===== config.mk =====
export PLATFORM = ihp-sg13g2
export DESIGN_NAME = iterative_restoring_divider_flat
export DESIGN_NICKNAME = d
export VERILOG_FILES = /design/src/rtl/iterative_restoring_divider_if.sv /design/src/rtl/iterative_restoring_divider.sv /design/src/flat_wrapper.sv
export SDC_FILE = /design/constraint.sdc
export NUM_CORES = 1
export LEC_CHECK = 0
export BUFFER_PORTS_ARGS = -buffer_cell sg13g2_buf_1
export CAP_MARGIN = 0
export CORE_MARGIN = 20
export CORE_UTILIZATION = 50
export CTS_BUF_LIST = sg13g2_buf_4
export DETAILED_ROUTE_END_ITERATION = 16
export PLACE_DENSITY = 0.72
export SYNTH_ARGS = -nofsm -noshare
export SYNTH_HDL_FRONTEND = slang
export SYNTH_SLANG_ARGS = --single-unit
export TNS_END_PERCENT = 1

===== constraint.sdc =====
create_clock -name clk_i -period 7.6 [get_ports clk_i]
set_clock_uncertainty 0.1 [all_clocks]
set_input_delay 1.9 -clock clk_i [delete_from_list [all_inputs] [get_ports clk_i]]
set_output_delay 1.9 -clock clk_i [all_outputs]
set_load 0.03 [all_outputs]

===== src/rtl/iterative_restoring_divider_if.sv =====
// Request/response bundle for iterative_restoring_divider.
// signed_i exists only when DIVIDER_SIGNED_EN is defined.
interface iterative_restoring_divider_if #(
  parameter int DATA_WIDTH = 8
);
  logic [DATA_WIDTH-1:0] dividend_i;
  logic [DATA_WIDTH-1:0] divisor_i;
  logic                  data_valid_i;
  logic                  ready_o;
  logic [DATA_WIDTH-1:0] quotient_o;
  logic [DATA_WIDTH-1:0] remainder_o;
  logic                  divide_by_zero_o;
  logic                  data_valid_o;
`ifdef DIVIDER_SIGNED_EN
  logic                  signed_i;

  modport master (
    output dividend_i, divisor_i, data_valid_i, signed_i,
    input  ready_o, quotient_o, remainder_o, divide_by_zero_o, data_valid_o
  );
  modport slave (
    input  dividend_i, divisor_i, data_valid_i, signed_i,
    output ready_o, quotient_o, remainder_o, divide_by_zero_o, data_valid_o
  );
`else
  modport master (
    output dividend_i, divisor_i, data_valid_i,
    input  ready_o, quotient_o, remainder_o, divide_by_zero_o, data_valid_o
  );
  modport slave (
    input  dividend_i, divisor_i, data_valid_i,
    output ready_o, quotient_o, remainder_o, divide_by_zero_o, data_valid_o
  );
`endif
endinterface


===== src/rtl/iterative_restoring_divider.sv =====
// Iterative restoring divider, BITS_PER_CYCLE quotient bits per clock, one op in flight.
// Optional signed operation is enabled by defining DIVIDER_SIGNED_EN.

// One restoring step: shift in a dividend bit, trial-subtract, keep or restore.
module iterative_restoring_divider_step #(
  parameter int W = 8
) (
  input  logic [W:0]   rem_in,
  input  logic         bit_in,
  input  logic [W-1:0] divisor,
  output logic [W:0]   rem_out,
  output logic         q_bit
);
  logic [W+1:0] diff;

  assign diff    = {rem_in, bit_in} - {2'b00, divisor};
  assign q_bit   = ~diff[W+1];
  assign rem_out = q_bit ? diff[W:0] : {rem_in[W-1:0], bit_in};
endmodule

module iterative_restoring_divider #(
  parameter int DATA_WIDTH     = 8,
  parameter int BITS_PER_CYCLE = 2
) (
  input  logic                        clk_i,
  input  logic                        rst_i,
  iterative_restoring_divider_if.slave bus
);
  localparam int W   = DATA_WIDTH;
  localparam int BPC = BITS_PER_CYCLE;
  localparam int N   = W / BPC;
  localparam int CW  = $clog2(N + 1);

  localparam logic [1:0] IDLE   = 2'd0;
  localparam logic [1:0] DIVIDE = 2'd1;
  localparam logic [1:0] DONE   = 2'd2;

  logic [1:0]    state;
  logic [CW-1:0] cnt;
  logic [W-1:0]  dvd_q;
  logic [W-1:0]  dvs_q;
  logic [W:0]    rem_q;
  logic [W-1:0]  quo_q;
  logic [W-1:0]  quotient;
  logic [W-1:0]  remainder;
  logic          dbz;

  logic [BPC:0][W:0] rem_chain;
  logic [BPC-1:0]    qbits;
  logic [W-1:0]      quo_nxt;
  logic [W-1:0]      dvd_nxt;
  logic [W-1:0]      q_final;
  logic [W-1:0]      r_final;
  logic [W-1:0]      dvd_mag;
  logic [W-1:0]      dvs_mag;

  assign rem_chain[0] = rem_q;

  // Chained steps consume dividend bits MSB-first; first step yields the oldest quotient bit.
  for (genvar k = 0; k < BPC; k++) begin : g_step
    iterative_restoring_divider_step #(.W(W)) u_step (
      .rem_in  (rem_chain[k]),
      .bit_in  (dvd_q[W-1-k]),
      .divisor (dvs_q),
      .rem_out (rem_chain[k+1]),
      .q_bit   (qbits[BPC-1-k])
    );
  end

  assign quo_nxt = (quo_q << BPC) | W'(qbits);
  assign dvd_nxt = dvd_q << BPC;

`ifdef DIVIDER_SIGNED_EN
  logic neg_q;
  logic neg_r;
  logic sgn_in;

  assign sgn_in  = bus.signed_i;
  assign dvd_mag = (sgn_in && bus.dividend_i[W-1]) ? -bus.dividend_i : bus.dividend_i;
  assign dvs_mag = (sgn_in && bus.divisor_i[W-1])  ? -bus.divisor_i  : bus.divisor_i;
  // Magnitude quotient of -2^(W-1)/-1 is 2^(W-1), which already reads back as -2^(W-1).
  assign q_final = neg_q ? -quo_nxt : quo_nxt;
  assign r_final = neg_r ? -rem_chain[BPC][W-1:0] : rem_chain[BPC][W-1:0];

  always_ff @(posedge clk_i) begin
    if (rst_i) begin
      neg_q <= 1'b0;
      neg_r <= 1'b0;
    end else if (state == IDLE && bus.data_valid_i) begin
      neg_q <= sgn_in & (bus.dividend_i[W-1] ^ bus.divisor_i[W-1]);
      neg_r <= sgn_in & bus.dividend_i[W-1];
    end
  end
`else
  assign dvd_mag = bus.dividend_i;
  assign dvs_mag = bus.divisor_i;
  assign q_final = quo_nxt;
  assign r_final = rem_chain[BPC][W-1:0];
`endif

  always_ff @(posedge clk_i) begin
    if (rst_i) begin
      state     <= IDLE;
      cnt       <= '0;
      dvd_q     <= '0;
      dvs_q     <= '0;
      rem_q     <= '0;
      quo_q     <= '0;
      quotient  <= '0;
      remainder <= '0;
      dbz       <= 1'b0;
    end else begin
      case (state)
        IDLE: begin
          if (bus.data_valid_i) begin
            dvd_q <= dvd_mag;
            dvs_q <= dvs_mag;
            rem_q <= '0;
            quo_q <= '0;
            cnt   <= '0;
            if (bus.divisor_i == '0) begin
              // Raw dividend, not the magnitude, is returned on divide by zero.
              quotient  <= '1;
              remainder <= bus.dividend_i;
              dbz       <= 1'b1;
              state     <= DONE;
            end else begin
              state <= DIVIDE;
            end
          end
        end
        DIVIDE: begin
          rem_q <= rem_chain[BPC];
          quo_q <= quo_nxt;
          dvd_q <= dvd_nxt;
          cnt   <= cnt + CW'(1);
          if (cnt == CW'(N - 1)) begin
            quotient  <= q_final;
            remainder <= r_final;
            dbz       <= 1'b0;
            state     <= DONE;
          end
        end
        DONE:    state <= IDLE;
        default: state <= IDLE;
      endcase
    end
  end

  assign bus.ready_o          = (state == IDLE);
  assign bus.data_valid_o     = (state == DONE);
  assign bus.quotient_o       = quotient;
  assign bus.remainder_o      = remainder;
  assign bus.divide_by_zero_o = dbz;
endmodule

===== src/flat_wrapper.sv =====
// flat-port wrapper written by rule: the top's interface ports become plain ports
module iterative_restoring_divider_flat 
#(
  parameter int DATA_WIDTH     = 8,
  parameter int BITS_PER_CYCLE = 2
)
  (clk_i, rst_i, bus_dividend_i, bus_divisor_i, bus_data_valid_i, bus_ready_o, bus_quotient_o, bus_remainder_o, bus_divide_by_zero_o, bus_data_valid_o);
  iterative_restoring_divider_if #(.DATA_WIDTH(DATA_WIDTH)) bus_i ();
  input  logic clk_i;
  input  logic rst_i;
  input wire logic [$bits(bus_i.dividend_i)-1:0] bus_dividend_i;
  input wire logic [$bits(bus_i.divisor_i)-1:0] bus_divisor_i;
  input wire logic [$bits(bus_i.data_valid_i)-1:0] bus_data_valid_i;
  output wire logic [$bits(bus_i.ready_o)-1:0] bus_ready_o;
  output wire logic [$bits(bus_i.quotient_o)-1:0] bus_quotient_o;
  output wire logic [$bits(bus_i.remainder_o)-1:0] bus_remainder_o;
  output wire logic [$bits(bus_i.divide_by_zero_o)-1:0] bus_divide_by_zero_o;
  output wire logic [$bits(bus_i.data_valid_o)-1:0] bus_data_valid_o;
  assign bus_i.dividend_i = bus_dividend_i;
  assign bus_i.divisor_i = bus_divisor_i;
  assign bus_i.data_valid_i = bus_data_valid_i;
  assign bus_ready_o = bus_i.ready_o;
  assign bus_quotient_o = bus_i.quotient_o;
  assign bus_remainder_o = bus_i.remainder_o;
  assign bus_divide_by_zero_o = bus_i.divide_by_zero_o;
  assign bus_data_valid_o = bus_i.data_valid_o;
  iterative_restoring_divider #(.DATA_WIDTH(DATA_WIDTH), .BITS_PER_CYCLE(BITS_PER_CYCLE)) u_core (.clk_i(clk_i), .rst_i(rst_i), .bus(bus_i));
endmodule

# Word-level counts from Yosys, hierarchy flattened
# Cells that the tools add are included.
op_classes:
  n_addsub: 3
  mul: 0
  div_mod_pow: 0
  order_cmp: 0
  eq_ne: 6
  shifts: 0
  mux: 26
  bitwise_logic: 3
  n_reduce_logical: 7
op_table:
  columns: ["cell", "count"]
  rows:
  - ["$mux W8", 7]
  - ["$pmux W8 S2", 3]
  - ["$mux W9", 3]
  - ["$sub A10 B8 Y10", 2]
  - ["$pmux W9 S2", 1]
  - ["$pmux W6 S2", 1]
  - ["$logic_not A8 Y1", 1]
  - ["$or A8 B2 Y8", 1]
  - ["$mux W2", 3]
  - ["$mux W6", 1]
  - ["$pmux W3 S2", 1]
  - ["$reduce_and A2 Y1", 3]
  - ["$ne A2 B1 Y1 const B", 2]
  - ["$pmux W2 S2", 1]
  - ["$reduce_and A4 Y1", 1]
  - ["$add A3 B1 Y3 const B", 1]
  - ["$eq A3 B2 Y1 const B", 1]
  - ["$mux W1", 3]
  - ["$mux W3", 1]
  - ["$eq A2 B1 Y1 const B", 1]
  - ["$eq A2 B2 Y1 const B", 1]
  - ["$logic_not A2 Y1", 1]
  - ["$ne A2 B2 Y1 const B", 1]
  - ["$not A1 Y1", 2]
  - ["other kinds (2)", 2]
word_totals:
  register_bits: 53
  latch_bits: 0
  ramBits: 0
  mem_bits_ro: 0
  elab_cells: 54
  mem_count: 0

# Longest topological paths before layout
# Gate-level depths: netlist of run 1.
logic_depth:
  depth_word: 7
  depth_mapped: 20
  ltp_nobuf: 13

# By module
# Synthesis of run 1 repeated with hierarchy kept, for this count alone.
hier_totals:
  hier_cells: 407
  hier_area_um2: 6036.0
by_module_without_submodules:
  columns: ["mod", "n_inst", "cells_per_inst", "area_per_inst_um2"]
  rows:
  - ["iterative_restoring_divider", 1, 251, 4461.2]
  - ["iterative_restoring_divider_step", 2, 78, 787.4]

# Least setup slack after synthesis of run 1
# OpenSTA, ideal clock, no wires.
synth_path:
  path_kind: "input -> register"
  from: "input bus_divisor_i[0]"
  to: "register u_core.remainder[3], in the netlist u_core.bus.remainder_o[3]"
  setup_ps: 120
  arrival_time_ps: 2839
  setup_slack_ps: 4541
  stages: 9
  path_buffers: 2
  path_cell_list: "nor4_1 nand2_1 nand2b_1 and3_1 buf_1 buf_1 nor2_1 nor3_1 and4_1"
synth_via:
  elab_chain_cells: 3
synth_rtl:
  columns: ["element", "line", "source"]
  rows:
  - ["start: declaration", "flat_wrapper.sv:12", "input wire logic [$bits(bus_i.divisor_i)-1:0] bus_divisor_i;"]
  - ["$logic_not A8 Y1", "iterative_restoring_divider.sv:121", "if (bus.divisor_i == '0) begin"]
  - ["$ne A2 B1 Y1 (no source line)", null, null]
  - ["$reduce_and A4 Y1 (no source line)", null, null]
  - ["end signal: assignment", "iterative_restoring_divider.sv:124", "remainder <= bus.dividend_i;"]
  - ["end signal: assignment", "iterative_restoring_divider.sv:139", "remainder <= r_final;"]
  - ["end: declaration", "iterative_restoring_divider.sv:45", "logic [W-1:0] remainder;"]
# Every way passes these cells.
# A chain may end at the register's enable or synchronous reset.

# Worst setup path after layout of run 1
layout_path:
  from: "register u_core.dvs_q[2]"
  to: "register u_core.remainder[2], in the netlist u_core.bus.remainder_o[2]"
layout_via:
  elab_chain_cells: 6
layout_rtl:
  columns: ["element", "line", "source"]
  rows:
  - ["start: declaration", "iterative_restoring_divider.sv:41", "logic [W-1:0] dvs_q;"]
  - ["start signal: assignment", "iterative_restoring_divider.sv:117", "dvs_q <= dvs_mag;"]
  - ["$sub A10 B8 Y10", "iterative_restoring_divider.sv:16", "assign diff = {rem_in, bit_in} - {2'b00, divisor};"]
  - ["$mux W9", "iterative_restoring_divider.sv:18", "assign rem_out = q_bit ? diff[W:0] : {rem_in[W-1:0], bit_in};"]
  - ["$sub A10 B8 Y10", "iterative_restoring_divider.sv:16", null]
  - ["$mux W9 *", "iterative_restoring_divider.sv:18", null]
  - ["$mux W8 *", "iterative_restoring_divider.sv:137", "if (cnt == CW'(N - 1)) begin"]
  - ["$pmux W8 S2 *", "iterative_restoring_divider.sv:113", "case (state)"]
# Every way passes the cells marked *; elsewhere a longest branch is shown, timed or not. The select of a mux whose other input is x is not followed.

==> summary.md, run 1 <==
| Metric | Value |
|---|---|
| Synth Warn # | 1 |
| Share of layout cells above drive strength 1 | 4.952% |
| Clock group share of total power | 10.2% |
| WS Path Type | register to register |
| Largest net degree at the start of global routing | 9 |
| Diode count | 0 |
| Kind of end point of the critical path | register |
| I/O Buffers | 37 |
| HP Class | register to register |
| Gr usage total | 7.544% |
| Avg WL per Cell | 23.23 µm |
| Placement Setup Slack | 3.954 ns |
| Simple-gate share of the synthesized area | 34.83% |
| Root buffer cell | buf_4 |
| Clk sinks | 53 |
| Core area | 14230 µm² |
| Largest stage delay, worst path | 0.36 ns |
| Die Y | 161.9 µm |
| Seq/Total Area, Yosys | 34.97% |
| # setup viols final | 0 |
| Synthesis-to-layout area growth | 5.938% |
| Multiplexer area fraction after synthesis | 2.273% |
| Synthesized area per cell | 13.83 µm² |
| Number of setup buffers added after CTS | 0 |
| Final std cells w/o fill | 626 |
| Crit-path cells | inv_1 -> a221oi_1 -> nor3_1 -> a221oi_1 -> mux2_1 -> nand4_1 -> nor2b_1 -> or4_2 -> o21ai_1 -> nand2_1 -> a221oi_1 -> buf_1 -> buf_1 -> buf_1 -> buf_1 -> or4_1 -> and4_1 |
| Slowest cell on crit path | nand4_1 |
| Resized cells post-CTS | 0 |
| Starting Density | 52.17% |
| Net Sw Frac | 38.03% |
| Setup crit start | u_core.dvs_q[2] |
| Unrepaired setup endpoints after global routing | false |
| Crit path time final | 3.751 ns |
| CP dominant cell by count | buf_1 |
| H-tree Lvls | 3 |
| Max-fanout violation count | 0 |
| Hold_buf cts | 0 |
| Predominant post-synthesis flop cell | dfrbpq_1 |
| HP Start | u_core.dvs_q[6] |
| Peak supply drop | 3661 µV |
| Delay-heaviest family, CP | simple AND/OR/NAND/NOR gates |
| R2r setup slk | 3.85 ns |
| Largest family of logic cells by synthesized area | simple AND/OR/NAND/NOR gates |
| Die X | 161.9 µm |
| Overall power | 1.047 mW |
| CP Depth | 17 |
| #FFs+latches synth | 53 |
| Status | complete, no violations |
| ANT nets after route | 0 |
| Hold Violations, Final | 0 |
| Period utilization | 49.35% |
| Cells after DPL | 614 |
| Clock buffer count from CTS | 9 |
| Initial drt markers | 194 |
| Setup crit end | u_core.bus.remainder_o[2] |
| Crit start category | register |
| DRC viols | 0 |
| Final wirelength | 14.54 mm |
| Compound-Gate Fraction of Synth Area | 13.80% |
| Unique masters post-synth | 41 |
| Most frequent cells in the layout | 77 x nor2_1, 71 x buf_1, 59 x nand2_1 |
| Setup tns final | 0 ns |
| Reg2reg path depth | 17 |
| Post-DP HPWL | 11.90 mm |
| CP arrival | 3.77 ns |
| First-pass GRT wire length | 23.40 mm |
| Post-synthesis xor/xnor area fraction | 4.301% |
| Logic gate share of total power | 47.4% |
| Clk slew on worst S/H paths | 0.05 ns |
| Buf/Inv on CP | 5 |
| Initial DRT Pass Iterations | 4 |
| Slew @ Worst Pin | 0.4277 ns |
| Max Freq | 0.2666 GHz |
| Crit path max fanout | 8 |
| Rel. slew slack | 82.94% |
| Gr ovfl total | 0 |
| Clock Latency Late Sink | 0.23 ns |
| Max cap viols | 0 |
| FILL cells | 848 |
| Most common cell after layout, fill and taps aside | nor2_1 |
| Synthesized area | 7425 µm² |
| Via count | 3975 |
| Final Max Slew Viols | 0 |
| Slack of the critical path | 3.849 ns |
| Reg-to-reg critical path startpoint | u_core.dvs_q[2] |
| Power per Cell Area | 133.1 nW/µm² |
| # rows | 31 |
| I/O pins | 38 |
| CTS tree | built |
| Required time worst endpoint | 7.62 ns |
| Gp weighted congestion | 0.5153 |
| Tap Count | 0 |
| Worst hold margin | 0.2050 ns |
| Via density per instance | 6.350 |
| Switch Pwr | 0.3982 mW |
| Final #Nets | 644 |
| Syn Inst Count | 537 |
| Antenna violations before repair | 0 |
| Leak | 416.8 nW |
| Die outline area | 26200 µm² |
| Pint | 0.6483 mW |
| Seq pwr share | 42.4% |
| R2r endpoint | u_core.bus.remainder_o[2] |
| Number of global-route vias before repair | 3894 |
| Clock buffer depth | 2 |
## cell type report
| cell class | instances | area, µm² | share of cell area (%) |
|---|---|---|---|
| Timing Repair Buffer | 71 | 515.3 | 6.551 |
| Tie cell | 53 | 384.7 | 4.890 |
| Inverter | 22 | 123.4 | 1.569 |
| Multi-Input combinational cell | 415 | 4099 | 52.11 |
| Sequential cell | 53 | 2596 | 33.01 |
| Clock inverter | 3 | 16.33 | 0.2076 |
| Clock buffer | 9 | 130.6 | 1.661 |
## cell usage after synthesis, drive strengths merged, types with 10 or more instances
cell type / n / area, µm²
nand3: 35 / 317.5
buf: 46 / 598.8
nor2b: 11 / 99.79
inv: 22 / 123.4
a22oi: 18 / 195.3
xnor2: 19 / 275.8
nor3: 32 / 290.3
nor2: 79 / 580.6
a21oi: 34 / 313.9
dfrbpq: 53 / 2596
a21o: 10 / 127.0
or4: 12 / 183.3
nand2: 60 / 439.1
o21ai: 22 / 199.6
a221oi: 13 / 188.7
## worst reg2reg max path: cells and delay by family (launching register included)
kind                   cells  stage delay [ns]
DFF                        1             0.26
AOI/OAI and AO/OA          4             1.04
muxes                      1             0.19
and+or+nand+nor            7             1.18
buffers and inverters      5             0.86
## stage by stage
stage	area, µm²	utilization (%)
2_1_floorplan	7802	-
5_1_grt	7865	55.27
4_1_cts	7865	55.27
6_report	7865	55.27
3_5_place_dp	7718	54.24
3_3_place_gp	7718	54.24
## worst min path at each step
stage | to | depth (start not counted)
2_1_floorplan | u_core.quo_q[4] | 2
4_1_cts | u_core.dvs_q[6] | 2
3_5_place_dp | u_core.dvs_q[6] | 2
6_report | u_core.dvs_q[6] | 2
5_1_grt | u_core.bus.quotient_o[1] | 2
3_3_place_gp | u_core.dvs_q[6] | 2
## state kept, by name, summed over array words and instances (netlist names)
register and flops:
u_core.state 2, u_core.dvd_q 8, u_core.dvs_q 8, u_core.bus.divide_by_zero_o 1
u_core.bus.remainder_o 8, u_core.cnt 3, u_core.quo_q 6, u_core.bus.quotient_o 8
u_core.rem_q 9
## kinds of logic (layout without fill, tap and decap cells)
kind of cell,count (synthesis),count (layout)
simple gates,287,287
compound gates,97,97
buf+inv,68,105
flops,53,53
xor+xnor,22,22
mux,9,9
other cells,1,53
## per-layer routing
metal,vias up,track usage (%),wire [µm]
Metal1,2025,-,-
Metal2,1837,18.10,7352
Metal3,111,12.55,6687
Metal4,2,0.1921,491
Metal5,-,0,12
## power groups by stage
| stage | Sequential, mW | Combinational, mW | Clock, mW |
|---|---|---|---|
| finish | 0.444 | 0.496 | 0.107 |
| global route | 0.447 | 0.537 | 0.119 |
| CTS | 0.444 | 0.487 | 0.110 |
| detailed placement | 0.450 | 0.485 | 0 |
| global placement | 0.449 | 0.474 | 0 |
| floorplan | 0.441 | 0.483 | 0 |
Note: power is estimated with default switching activity, not from simulation.
==> run 2, diff against run 1 <==
Settings changed: PLACE_DENSITY 0.72 to 0.75.
Clock period 7.6 ns to 3.05 ns, I/O delays scaled along.
==> summary.md, run 2 (synthesis results as in run 1) <==
| Metric | Value |
|---|---|
| H-tree Lvls | 3 (unchanged) |
| Gr usage total | 8.000% (+0.46 points) |
| # rows | 31 (unchanged) |
| Number of global-route vias before repair | 3985 (+2.3%) |
| Status | complete, no violations |
| Area post-placement | 7800 µm² (+1.1%) |
| Clk slew on worst S/H paths | 0.06 ns (about the same) |
| Final wirelength | 15.47 mm (+6.3%) |
| Most frequent cells in the layout | 85 x buf_1, 77 x nor2_1, 59 x nand2_1 |
| CP arrival | 2.93 ns (-0.84 ns) |
| Share of layout cells above drive strength 1 | 6.646% (+1.7 points) |
| Crit start category | register |
| Via count | 4124 (+3.7%) |
| Pint | 1.710 mW (+160%) |
| Clk sinks | 53 (unchanged) |
| Core Util, Final | 56.56% (+1.3 points) |
| Final Max Slew Viols | 0 (unchanged) |
| Most common cell after layout, fill and taps aside | buf_1 |
| Starting Density | 52.17% (unchanged) |
| CTS tree | built |
| Slew @ Worst Pin | 0.3903 ns (-0.03742 ns) |
| Buf/Inv on CP | 6 (+1) |
| Logic gate share of total power | 50.0% (+2.6 points) |
| Avg WL per Cell | 23.90 µm (+2.9%) |
| I/O pins | 38 (unchanged) |
| Max Freq | 0.3436 GHz (+29%) |
| Setup tns final | 0 ns (unchanged) |
| HP Class | register to register |
| Flip-flop count of the largest register after layout | 9 (unchanged) |
| Overall power | 2.747 mW (+160%) |
| Crit-path cells | nand2b_2 -> a221oi_1 -> buf_2 -> o21ai_1 -> a221oi_1 -> buf_2 -> mux2_1 -> nand4_1 -> buf_2 -> nor2b_1 -> or4_2 -> o21ai_1 -> and3_1 -> a221oi_1 -> buf_2 -> buf_2 -> buf_1 -> or4_2 -> nand4_1 |
| Required time worst endpoint | 3.07 ns (-4.55 ns) |
| Seq pwr share | 40.2% (-2.2 points) |
| Crit path max fanout | 8 (unchanged) |
| Hold Violations, Final | 0 (unchanged) |
| Power per Cell Area | 341.3 nW/µm² (+160%) |
| CP dominant cell by count | buf_2 |
| Die X | 161.9 µm (unchanged) |
| WS Path Type | register to register |
| Initial drt markers | 241 (+24%) |
| DRC viols | 0 (unchanged) |
| Gp weighted congestion | 0.5321 (+3.3%) |
| Switch Pwr | 1.037 mW (+160%) |
| Clock buffer count from CTS | 9 (unchanged) |
| Initial DRT Pass Iterations | 4 (unchanged) |
| WHS Path Cells | 2 (unchanged) |
| Root buffer cell | buf_4 |
| # setup viols final | 0 (unchanged) |
| Multi-input gate area | 4106 µm² (+0.18%) |
| FILL cells | 842 (-0.71%) |
| Antenna violations before repair | 0 (unchanged) |
| Crit path time final | 2.910 ns (-0.8402 ns) |
| Biggest register | u_core.rem_q |
| Reg2reg path depth | 19 (+2) |
| Die Y | 161.9 µm (unchanged) |
| Gr ovfl total | 0 (unchanged) |
| Core area | 14230 µm² (unchanged) |
| Tap Count | 0 (unchanged) |
| Largest net degree at the start of global routing | 9 (unchanged) |
| Clock group share of total power | 9.8% (-0.4 points) |
| Via density per instance | 6.374 (+0.38%) |
| Die outline area | 26200 µm² (unchanged) |
| Clock buffer depth | 2 (unchanged) |
| Reg area | 2602 µm² (+0.21%) |
| Diode count | 0 (unchanged) |
| Worst hold margin | 0.2154 ns (+0.01042 ns) |
| Max cap viols | 0 (unchanged) |
| Largest stage delay, worst path | 0.25 ns (-0.11 ns) |
| I/O Buffers | 37 (unchanged) |
| Finished Cell Area | 8049 µm² (+2.3%) |
| Max-fanout violation count | 0 (unchanged) |
| Clock Latency Late Sink | 0.24 ns (about the same) |
| Final #Nets | 665 (+3.3%) |
| CP Depth | 19 (+2) |
| ANT nets after route | 0 (unchanged) |
| Period utilization | 95.42% (+46 points) |
| R2r setup slk | 0.14 ns (-3.71 ns) |
| First-pass GRT wire length | 24.65 mm (+5.3%) |
| Leak | 408.7 nW (-1.9%) |
| Slowest cell on crit path | or4_2 |
| Delay-heaviest family, CP | simple AND/OR/NAND/NOR gates |
| Synthesis-to-layout area growth | 8.407% |
| Net Sw Frac | 37.74% (-0.29 points) |
| Rel. slew slack | 84.43% (+1.5 points) |
| Peak supply drop | 8240 µV (+130%) |
| Post-DP HPWL | 12.45 mm (+4.6%) |
| Kind of end point of the critical path | register |
==> run 2: cell count changes in the layout (fill, tap and decap cells not counted) <==
cell and change:
dfrbpq_2 +3, a21oi_2 +1, dfrbpq_1 -3, buf_4 +1
a21o_2 +1, a21o_1 -1, buf_1 +14, buf_2 +6
a21oi_1 -1
==> run 2: power by group through the flow <==
stage / registers, mW / logic (mW) / clock network [mW]
detailed placement: 1.12 / 1.27 / 0
global placement: 1.12 / 1.24 / 0
CTS: 1.10 / 1.30 / 0.275
global route: 1.11 / 1.51 / 0.297
finish: 1.10 / 1.37 / 0.268
floorplan: 1.10 / 1.20 / 0
==> run 2: worst paths after layout <==
kind,from,to
worst max-delay path,u_core.dvd_q[7],u_core.rem_q[6]
worst min-delay path,u_core.quo_q[4],u_core.quo_q[4]
worst max register to register,u_core.dvd_q[7],u_core.rem_q[6]
worst min register to register,u_core.quo_q[4],u_core.quo_q[4]
==> run 2: worst reg2reg max path, stage by stage, from the launching register on <==
cell and delay [ns]:
dfrbpq_2 0.22, nand2b_2 0.14, a221oi_1 0.14, buf_2 0.12, o21ai_1 0.10, a221oi_1 0.16, buf_2 0.13, mux2_1 0.13
nand4_1 0.12, buf_2 0.12, nor2b_1 0.08, or4_2 0.21, o21ai_1 0.14, and3_1 0.16, a221oi_1 0.08, buf_2 0.10
buf_2 0.11, buf_1 0.12, or4_2 0.25, nand4_1 0.05
==> run 2: cell type report <==
class                   instances  area share, %
repair buffers                 92          8.521
clock buffers                   9          1.623
inverters                      22          1.533
tie cells                      53          4.779
clock inverters                 3         0.2029
multi-input cells             415          51.01
flip-flops and latches         53          32.33
==> run 2: stage by stage <==
stage / instances / setup slack (ns)
4_1_cts: 639 / 0.05005
3_5_place_dp: 625 / -0.06962
3_3_place_gp: 625 / 0.09909
2_1_floorplan: 589 / 0.3150
6_report: 647 / 0.1397
5_1_grt: 647 / -0.01904
==> run 2: what timing repair did <==
item	CTS	global route
cloned	0	0
resized for setup	1	6
hold buffers	0	0
pin swaps	1	9
endpoints found under the setup margin	11	17
setup buffers	2	8
==> run 2: per-layer routing <==
metal	routed length [µm]	part of all wire, %	vias to the layer above	global-route usage, %
Metal1	-	-	2068	-
Metal3	6700	43	168	12.28
Metal5	43	0.28	-	0
Metal2	7808	50	1886	20.72
Metal4	912	5.9	2	0.01747
==> run 3, diff against run 2 <==
Settings changed: ABC_AREA set to 1, PLACE_DENSITY 0.75 to 0.77.
==> summary.md, run 3 <==
| Metric | Value |
|---|---|
| Synth top area share | 46.91% (+12 points) |
| Logic gate share of total power | 45.1% (-4.9 points) |
| Required time worst endpoint | 3.05 ns (-0.02 ns) |
| Max cap viols | 0 (unchanged) |
| Multiplexer area fraction after synthesis | 0.3278% (-1.9 points) |
| R2r setup slk | -0.17 ns (-0.31 ns) |
| HP Start | u_core.cnt[2] |
| Gr ovfl total | 0 (unchanged) |
| Reg-to-reg critical path startpoint | u_core.dvs_q[0] |
| Rel. slew slack | 86.39% (+2.0 points) |
| Biggest register | u_core.rem_q |
| Metal2 WL | 6.089 mm (-22%) |
| Max Used Layer | Metal4 |
| Core area | 10680 µm² (-25%) |
| Unique masters post-synth | 27 (-34%) |
| Kind of end point of the critical path | register |
| I/O Buffers | 37 (unchanged) |
| Metal3 wire len | 4.764 mm (-29%) |
| Diode count | 0 (unchanged) |
| WHS Endpoint | u_core.cnt[2] |
| Most common cell after layout, fill and taps aside | buf_1 |
| Period utilization | 105.4% (+10 points) |
| Clk slew on worst S/H paths | 0.06 ns (about the same) |
| First-pass GRT wire length | 17.81 mm (-28%) |
| Via count | 3031 (-27%) |
| Yosys top cell by area | dfrbpq_1 |
| Crit path time final | 3.216 ns (+0.3057 ns) |
| Synthesized area per cell | 14.30 µm² (+3.5%) |
| Hold Violations, Final | 0 (unchanged) |
| Clk sinks | 53 (unchanged) |
| DRC viols | 0 (unchanged) |
| Overall power | 2.448 mW (-11%) |
| Core Util, Final | 63.25% (+6.7 points) |
| Delay-heaviest family, CP | simple AND/OR/NAND/NOR gates |
| Clock buffer depth | 2 (unchanged) |
| CP dominant cell by count | nand2_2 |
| Net Sw Frac | 34.80% (-2.9 points) |
| Root buffer cell | buf_4 |
| FILL cells | 574 (-32%) |
| Leak | 272.5 nW (-33%) |
| Metal4 routed WL | 567 µm (-38%) |
| Power per Cell Area | 362.4 nW/µm² (+6.2%) |
| Via density per instance | 5.592 (-12%) |
| Synth cell count leaders | 53 x dfrbpq_1, 52 x nor2_1, 52 x o21ai_1 |
| CTS tree | built |
| Starting Density | 51.83% (-0.34 points) |
| Final wirelength | 11.42 mm (-26%) |
| # setup viols final | 16 (+16) |
| Buf/Inv on CP | 3 (-3) |
| Die Y | 145.2 µm (-10%) |
| Initial drt markers | 237 (-1.7%) |
| Tap Count | 0 (unchanged) |
| Die outline area | 21090 µm² (-19%) |
| Failing checks | setup timing |
| I/O pins | 38 (unchanged) |
| Largest family of logic cells by synthesized area | simple AND/OR/NAND/NOR gates |
| Clock buffer count from CTS | 9 (unchanged) |
| Final Max Slew Viols | 0 (unchanged) |
| # rows | 27 (-13%) |
| Seq/Total Area, Yosys | 46.91% (+12 points) |
| R2r endpoint | u_core.rem_q[7] |
| Peak supply drop | 11850 µV (+44%) |
| H-tree Lvls | 3 (unchanged) |
| WHS Path Cells | 1 (-1) |
| Initial DRT Pass Iterations | 4 (unchanged) |
| Unrepaired setup endpoints after global routing | true |
| Largest stage delay, worst path | 0.20 ns (-0.05 ns) |
| Worst hold margin | 0.1955 ns (-0.01994 ns) |
| Max-fanout violation count | 0 (unchanged) |
| Predominant post-synthesis flop cell | dfrbpq_1 |
| Status | finished with violations |
| Synthesized area | 5536 µm² (-25%) |
| Synth Warn # | 1 (unchanged) |
| Final #Nets | 560 (-16%) |
| Syn Inst Count | 387 (-28%) |
| Flip-flop count of the largest register after layout | 9 (unchanged) |
| Synthesis-to-layout area growth | 22.03% |
| Most frequent cells in the layout | 99 x buf_1, 53 x tiehi, 52 x o21ai_1 |
| Synth area leaders | dfrbpq_1 47%, o21ai_1 8.5%, nor2_1 6.8% |
| Post-synthesis xor/xnor area fraction | 5.507% (+1.2 points) |
| Switch Pwr | 0.8521 mW (-18%) |
| CP arrival | 3.22 ns (+0.29 ns) |
| Compound-Gate Fraction of Synth Area | 17.66% (+3.9 points) |
| Seq pwr share | 44.2% (+4.0 points) |
| Antenna violations before repair | 0 (unchanged) |
| Number of global-route vias before repair | 2924 (-27%) |
| Multi-input gate area | 2642 µm² (-36%) |
| Count leader, synth | dfrbpq_1 |
| Gr usage total | 7.326% (-0.67 points) |
| Gp weighted congestion | 0.5241 (-1.5%) |
| Clock group share of total power | 10.7% (+0.9 points) |
| Avg WL per Cell | 21.07 µm (-12%) |
| Simple-gate share of the synthesized area | 23.57% (-11 points) |
| Slowest cell on crit path | dfrbpq_2 |
| Slew @ Worst Pin | 0.3411 ns (-0.04917 ns) |
| Crit start category | register |
| WS Path Type | register to register |
| Clock Latency Late Sink | 0.24 ns (about the same) |
| Max Freq | 0.3109 GHz (-9.5%) |
| Largest net degree at the start of global routing | 9 (unchanged) |
| Crit path max fanout | 7 (-1) |
| #FFs+latches synth | 53 (unchanged) |
| Pint | 1.596 mW (-6.7%) |
| Slack of the critical path | -0.1660 ns (-0.3057 ns) |
| HP Class | register to register |
| Post-DP HPWL | 8.609 mm (-31%) |
| ANT nets after route | 0 (unchanged) |
| Reg area | 2600 µm² (about the same) |
| Die X | 145.2 µm (-10%) |
| Reg2reg path depth | 38 (+19) |
| Share of layout cells above drive strength 1 | 9.594% (+2.9 points) |
## run 3: cell types whose count changed in the layout (fill, tap and decap cells not counted), moves of 8 or more
| cell | change |
|---|---|
| a22oi_1 | -8 |
| buf_1 | +14 |
| nand2_2 | +25 |
| nand3_1 | -25 |
| nor3_1 | -31 |
| o21ai_1 | +30 |
| nor2_1 | -26 |
| nand2_1 | -18 |
| inv_1 | +13 |
| a221oi_1 | -13 |
| and2_1 | -8 |
## run 3: repair_timing
item                                    CTS  global route
hold buffers                              0             0
setup buffers                            22            22
pin swaps                                 7            14
endpoints found under the setup margin   18            18
gates cloned                              0             0
resized for setup                         6            12
## run 3: how the worst max path moves through the flow
stage | from | to | slack (ns) | cells past startpoint
2_1_floorplan | u_core.dvs_q[0] | u_core.bus.remainder_o[1] | 0.30 | 35
3_3_place_gp | u_core.dvs_q[1] | u_core.bus.remainder_o[1] | -0.05 | 34
5_1_grt | u_core.dvs_q[0] | u_core.rem_q[7] | -0.42 | 38
4_1_cts | u_core.dvs_q[1] | u_core.bus.remainder_o[2] | 0.005 | 37
6_report | u_core.dvs_q[0] | u_core.rem_q[7] | -0.17 | 38
3_5_place_dp | u_core.dvs_q[1] | u_core.bus.remainder_o[4] | -0.23 | 34
## run 3: cells by family after synthesis
family / count (synthesis)
simple gates: 158
flops: 53
other cells: 1
mux: 1
xor+xnor: 21
compound gates: 104
buf+inv: 49
## run 3: power groups by stage
| stage | clock network, mW | logic (mW) | registers, mW |
|---|---|---|---|
| after floorplan | 0 | 0.702 | 1.10 |
| after global placement | 0 | 0.858 | 1.09 |
| after detailed placement | 0 | 0.891 | 1.09 |
| after CTS | 0.274 | 0.946 | 1.08 |
| after global routing | 0.295 | 1.20 | 1.09 |
| final | 0.263 | 1.10 | 1.08 |
## run 3: cell type report
type                    count  share of cell area, %
flip-flops and latches     53                  38.49
clock inverters             3                 0.2417
inverters                  35                  2.874
clock buffers               9                  1.934
repair buffers            105                  11.66
multi-input cells         284                  39.11
tie cells                  53                  5.694
## run 3: stage by stage
| step | setup WS (ns) | instance area (µm²) | cells | setup TNS (ns) |
|---|---|---|---|---|
| 2_1_floorplan | 0.3050 | 5913 | 439 | 0 |
| 6_report | -0.1660 | 6755 | 542 | -0.8338 |
| 3_5_place_dp | -0.2296 | 6229 | 487 | -2.847 |
| 5_1_grt | -0.4171 | 6755 | 542 | -5.215 |
| 3_3_place_gp | -0.05302 | 6229 | 487 | -0.3367 |
| 4_1_cts | 0.004681 | 6554 | 521 | 0 |
## run 3: routing by layer
layer   GRT usage (%)  vias to the layer above
Metal1              -                     1562
Metal2          19.30                     1359
Metal3          11.01                      110
Metal4              0                        0
Metal5              0                        -
